`config.mk`:
```
export PLATFORM = asap7
export DESIGN_NAME = regfile_mp
export DESIGN_NICKNAME = d
export VERILOG_FILES = /design/src/rtl/regfile_mp.sv
export SDC_FILE = /design/constraint.sdc
export NUM_CORES = 2
export LEC_CHECK = 0
export BUFFER_PORTS_ARGS = -buffer_cell BUFx2_ASAP7_75t_R
export CORE_UTILIZATION = 60
export CORNER = TC
export DETAILED_ROUTE_END_ITERATION = 8
export GPL_TIMING_DRIVEN = 0
export PLACE_DENSITY = 0.87
export SYNTH_ARGS = -nofsm -noshare
export SYNTH_HDL_FRONTEND = slang
export SYNTH_SLANG_ARGS = --single-unit
```
`constraint.sdc`:
```
# times in ps, capacitances in fF
create_clock -name clk -period 360 [get_ports clk]
set_clock_uncertainty 15 [all_clocks]
set_input_delay 18 -clock clk [delete_from_list [all_inputs] [get_ports clk]]
set_output_delay 18 -clock clk [all_outputs]
set_load 1 [all_outputs]
```
`src/rtl/regfile_mp.sv`:
```
// regfile_mp: NRD-read / NWR-write register file with issue scoreboard and a valid/ready debug dump engine.
// Optional write-to-read forwarding on the read ports is enabled by defining REGFILE_BYPASS_EN.
module regfile_mp #(
  parameter  int XLEN  = 32,
  parameter  int NREGS = 32,
  parameter  int NRD   = 2,
  parameter  int NWR   = 1,
  localparam int AW    = $clog2(NREGS)
) (
  input  logic                clk,
  input  logic                rst_n,
  input  logic [NRD*AW-1:0]   rd_addr,
  output logic [NRD*XLEN-1:0] rd_data,
  output logic [NRD-1:0]      rd_busy,
  input  logic [NWR-1:0]      wr_en,
  input  logic [NWR*AW-1:0]   wr_addr,
  input  logic [NWR*XLEN-1:0] wr_data,
  input  logic                rsv_en,
  input  logic [AW-1:0]       rsv_addr,
  input  logic                dbg_start,
  output logic                dbg_valid,
  input  logic                dbg_ready,
  output logic [AW-1:0]       dbg_idx,
  output logic [XLEN-1:0]     dbg_data,
  output logic                dbg_done
);

  typedef enum logic [0:0] {
    S_IDLE = 1'b0,
    S_RUN  = 1'b1
  } dump_state_e;

  logic [NREGS-1:0][XLEN-1:0] regs_r;
  logic [NREGS-1:0]           busy_r;
  dump_state_e                state_r, state_nxt_s;
  logic [AW-1:0]              idx_r, idx_nxt_s;
  logic                       done_r, done_nxt_s;

  // Array and scoreboard update; later ports win, a same-cycle reservation beats a write clear
  always_ff @(posedge clk or negedge rst_n) begin
    if (!rst_n) begin
      regs_r <= '0;
      busy_r <= '0;
    end else begin
      for (int w = 0; w < NWR; w++) begin
        if (wr_en[w]) begin
          regs_r[wr_addr[w*AW +: AW]] <= wr_data[w*XLEN +: XLEN];
          busy_r[wr_addr[w*AW +: AW]] <= 1'b0;
        end
      end
      if (rsv_en) begin
        busy_r[rsv_addr] <= 1'b1;
      end
      regs_r[0] <= '0;
      busy_r[0] <= 1'b0;
    end
  end

  for (genvar k = 0; k < NRD; k++) begin : g_rd
    logic [AW-1:0]   addr_s;
    logic [XLEN-1:0] data_s;

    assign addr_s = rd_addr[k*AW +: AW];

    // Combinational read port, optionally forwarding in-flight write data
    always_comb begin
      data_s = regs_r[addr_s];
`ifdef REGFILE_BYPASS_EN
      for (int w = 0; w < NWR; w++) begin
        data_s = (wr_en[w] && (wr_addr[w*AW +: AW] == addr_s)) ? wr_data[w*XLEN +: XLEN] : data_s;
      end
`endif
      data_s = (addr_s == '0) ? '0 : data_s;
    end

    assign rd_data[k*XLEN +: XLEN] = data_s;
    assign rd_busy[k]              = busy_r[addr_s];
  end

  // Dump FSM state, beat index and done pulse registers
  always_ff @(posedge clk or negedge rst_n) begin
    if (!rst_n) begin
      state_r <= S_IDLE;
      idx_r   <= '0;
      done_r  <= 1'b0;
    end else begin
      state_r <= state_nxt_s;
      idx_r   <= idx_nxt_s;
      done_r  <= done_nxt_s;
    end
  end

  // Dump FSM next-state logic; dbg_start is deliberately ignored while a dump runs
  always_comb begin
    state_nxt_s = state_r;
    idx_nxt_s   = idx_r;
    done_nxt_s  = 1'b0;
    case (state_r)
      S_IDLE: begin
        if (dbg_start) begin
          state_nxt_s = S_RUN;
          idx_nxt_s   = '0;
        end else begin
          state_nxt_s = S_IDLE;
        end
      end
      S_RUN: begin
        if (dbg_ready) begin
          if (idx_r == AW'(NREGS - 1)) begin
            state_nxt_s = S_IDLE;
            idx_nxt_s   = '0;
            done_nxt_s  = 1'b1;
          end else begin
            idx_nxt_s = idx_r + AW'(1);
          end
        end else begin
          idx_nxt_s = idx_r;
        end
      end
      default: begin
        state_nxt_s = S_IDLE;
        idx_nxt_s   = '0;
      end
    endcase
  end

  assign dbg_valid = (state_r == S_RUN);
  assign dbg_idx   = idx_r;
  assign dbg_done  = done_r;
  assign dbg_data  = dbg_valid ? regs_r[idx_r] : '0;

endmodule

```
==> key figures <==
Setup path
  • Sort of element at the start of the critical path: flip-flop
  • Worst EP required: 327 ps
  • Kind of cell with the highest combined delay on the critical path: buffers and inverters
  • Critical path data arrival time: 513 ps
  • Kind of critical path: reg -> out
  • Worst Reg2Reg Path Length in Cells: 7
  • Nature of the critical path endpoint: output pin
  • Cell-by-cell listing of the critical path: BUFx6f > BUFx3 > BUFx6f > AND2x2 > AO21x1 > AOI22x1 > AND3x1 > AOI211x1 > AOI211x1 > BUFx3
  • Buffering stage count on the worst path with inverters included: 4
  • Maximum cell stage delay along the critical path: 63 ps
  • Largest fanout on the critical path: 10
  • Cell with the biggest individual delay on the critical path: DFFASRHQNx1_ASAP7_75t_R
  • WP depth: 10

STA
  • Slew @ Worst Pin: 316 ps
  • Pins Over Slew Limit: 0
  • Fmax: 1.83 GHz
  • Sum of negative setup slack: -11372 ps
  • Total count of hold-check failures in the final report: 0
  • Setup repair after global routing missed its margin: true
  • Final cycle utilization of the critical path: 152%
  • Worst Slack Setup Final: -186 ps
  • Slew HR: 1.11%
  • Number of endpoints failing setup at the final stage: 248
  • Smallest hold slack: 9.08 ps
  • Final worst path period need: 546 ps

Floorplan
  • Die Span Y: 44.8 um
  • Die ar.: 2010 um^2
  • Number of ports placed on the die boundary: 163
  • Die X: 44.8 um
  • Effective utilization at floorplan: 60.3%
  • Area of the placeable core: 1820 um^2
  • Floorplan row count: 158

Synthesis
  • Average instance area after synthesis: 0.126 um^2
  • Seq/Total Area, Yosys: 35.5%
  • Mapped Area: 1100 um^2
  • Number of distinct standard cells referenced by the synthesized netlist: 40
  • Xor-xnor portion of the synthesized cell area: 0.0437%
  • Simple logic cell fraction of the synthesized area: 23.6%
  • Post-synthesis adder-cell area fraction: 0%
  • Area leader, netlist: DFFASRHQNx1_ASAP7_75t_R
  • Number of warning messages in the yosys log: 1
  • Prevailing post-synth register cell: DFFASRHQNx1_ASAP7_75t_R
  • Dominant cells by area after synthesis: DFFASRHQNx1_ASAP7_75t_R (35%), AO21x1_ASAP7_75t_R (14%), OA211x2_ASAP7_75t_R (9.9%)
  • Share of flip-flops with an asynchronous set or reset: 100%
  • Combinational family with the most area after synthesis: compound AO/OA/AOI/OAI gates
  • Post-synth top area share: 35.5%
  • Compound-Gate Fraction of Synth Area: 32.4%
  • Synthesis-stage register bit count: 1030
  • Gate count after technology mapping: 8703

Power and ir drop
  • Total Power: 18.8 mW
  • Pwr per Cell Area: 15100 nW/um^2
  • VDD IR-drop max: 11800 uV
  • Leak: 886 nW

Drt
  • Total DRC errors in the routed layout: 0
  • Number of detailed-routing iterations run before antenna repair: 6
  • Number of violations reported at the end of detailed-routing iteration 0: 5778
  • Vias per std cell: 10.6
  • Count of antenna-violating nets left after detailed routing: 0
  • Average wire per cell in the routed design: 5.01 um
  • Total wire length after detailed routing: 53.8 mm
  • Vias post-DR: 114000

Clock tree
  • Number of clock buffers inserted by TritonCTS: 57
  • Root Buffer: BUFx16f_ASAP7_75t_R
  • Depth of the CTS H-tree: 2
  • Clock sink count: 1030
  • Clock slew at the register clock pins of the worst setup and hold paths: 19 ps
  • Later-pin clock latency in the skew report: 104 ps
  • Clock buffer depth: 3
  • TritonCTS clock tree: built

Global routing
  • Peak-usage layer in the global routing report: M2
  • Global route total overflow: 0
  • Total routing usage reported by global routing: 30.2%
  • Largest net degree at the start of global routing: 98
  • Global-route wire length before repair: 68.9 mm
  • M2 demand-to-capacity share in global routing: 52.7%
  • GRT M4 Usage: 26.3%
  • Grt M3 use: 49.9%
  • Via count of the first global-routing pass: 91200

Placement
  • Instance area at placement: 1170 um^2
  • Dpl cells: 10300
  • Final RePlAce weighted congestion: 0.827
  • Number of input and output port buffers inserted: 154
  • Pre-CTS WS: -97.9 ps
  • Post-detail-place hpwl: 38.4 mm

Worst hold path
  • Class of the tightest hold or removal check: in -> reg
  • Worst hold path stage count: 6

Cells and area
  • Final net count: 10300
  • Area Overhead vs Synth: 13.1%
  • Post-Layout Cell Count: 10700
  • Final antenna diode count: 0
  • Final core utilization: 68.2%
  • Fraction of final layout cells sized beyond drive strength 1: 34.4%
  • Area of all placed cells without fillers: 1240 um^2

Run status
  • Status: finished, violations left
  • Failing checks: setup timing

Job
  • Max cap viols: 0
state kept, by name, indices dropped and copies added, names as in the netlist:
signal	flops
dbg_done	1
regs_r	992
dbg_valid	1
busy_r	31
dbg_idx	5
synth_stat cells (all sizes together), types with 31 or more instances:
master / instances
AO21: 1768
NOR2: 1084
DFFASRHQN: 1030
OA211: 932
BUF: 912
NAND2: 722
AND2: 641
INV: 430
OA21: 219
OR3: 186
AOI211: 170
OR4: 140
OR2: 135
AOI21: 84
AO221: 62
OAI22: 31
layout by cell type (no fill, tap or decap), types with 185 or more instances in the layout:
| cell type | count |
|---|---|
| AO21x1_ASAP7_75t_R | 1736 |
| OA211x2_ASAP7_75t_R | 932 |
| BUFx2_ASAP7_75t_R | 925 |
| NAND2x1_ASAP7_75t_R | 721 |
| BUFx3_ASAP7_75t_R | 305 |
| OR3x1_ASAP7_75t_R | 185 |
| DFFASRHQNx1_ASAP7_75t_R | 1030 |
| TIEHIx1_ASAP7_75t_R | 1030 |
| INVx1_ASAP7_75t_R | 420 |
| NOR2x1_ASAP7_75t_R | 1080 |
| AND2x2_ASAP7_75t_R | 636 |
| OA21x2_ASAP7_75t_R | 219 |
final cells by class:
type                            instances  area [um^2]
Tie cell                             1030         45.1
Clock inverter                         33         4.29
Buffer                                912         82.5
Timing Repair Buffer                  495         44.9
Clock buffer                           75         28.1
Fill cell                            8726          581
Sequential cell                      1030          390
Multi-Input combinational cell       6330          617
Inverter                              430         19.3
Tap cell                              396         11.5
timing repair:
item                                    CTS  global route
setup buffers                             8            80
gates cloned                              0             6
hold buffers                            234             0
pin swaps                               109           133
gates resized for setup                 280           139
endpoints found under the hold margin  1261             0
setup endpoints to repair               106           339
final timing paths:
kind	end	start	slack, ps
hold / removal	regs_r[115]	wr_data[19]	9
max in group asynchronous	regs_r[119]	rst_n	-36
setup / recovery	dbg_data[17]	dbg_idx[0]	-186
setup reg to reg	dbg_done	dbg_idx[0]	-15
min in group asynchronous	regs_r[869]	rst_n	11
hold reg to reg	busy_r[20]	busy_r[20]	43
where the power goes:
group          leakage [nW]  switching, mW  internal, mW
clock network          49.3           1.39          1.80
logic                   646           5.60          4.60
registers               190           1.19          4.22
total                   886           8.19          10.6
routing by layer:
layer / routed length, um / share of wire [%] / vias up
M4: 14000 / 26 / 6008
M7: 274 / 0.51 / -
M6: 1980 / 3.7 / 235
M3: 20200 / 38 / 19400
M2: 9970 / 19 / 54400
M5: 7370 / 14 / 1711
M1: - / - / 32300
cell families after synthesis:
logic type      count (synthesis)
xor+xnor                        3
buf+inv                      1342
compound gates               3388
simple gates                 2939
other cells                     1
flops                        1030
worst reg2reg max path, stage by stage, from the launching register on:
cell and delay [ps]:
DFFASRHQNx1_ASAP7_75t_R 63, BUFx6f_ASAP7_75t_R 28, BUFx3_ASAP7_75t_R 46, BUFx6f_ASAP7_75t_R 45, OR3x1_ASAP7_75t_R 52, OR3x1_ASAP7_75t_R 42
OR3x1_ASAP7_75t_R 46, INVx1_ASAP7_75t_R 18
Note: power is estimated with default switching activity, not from simulation.
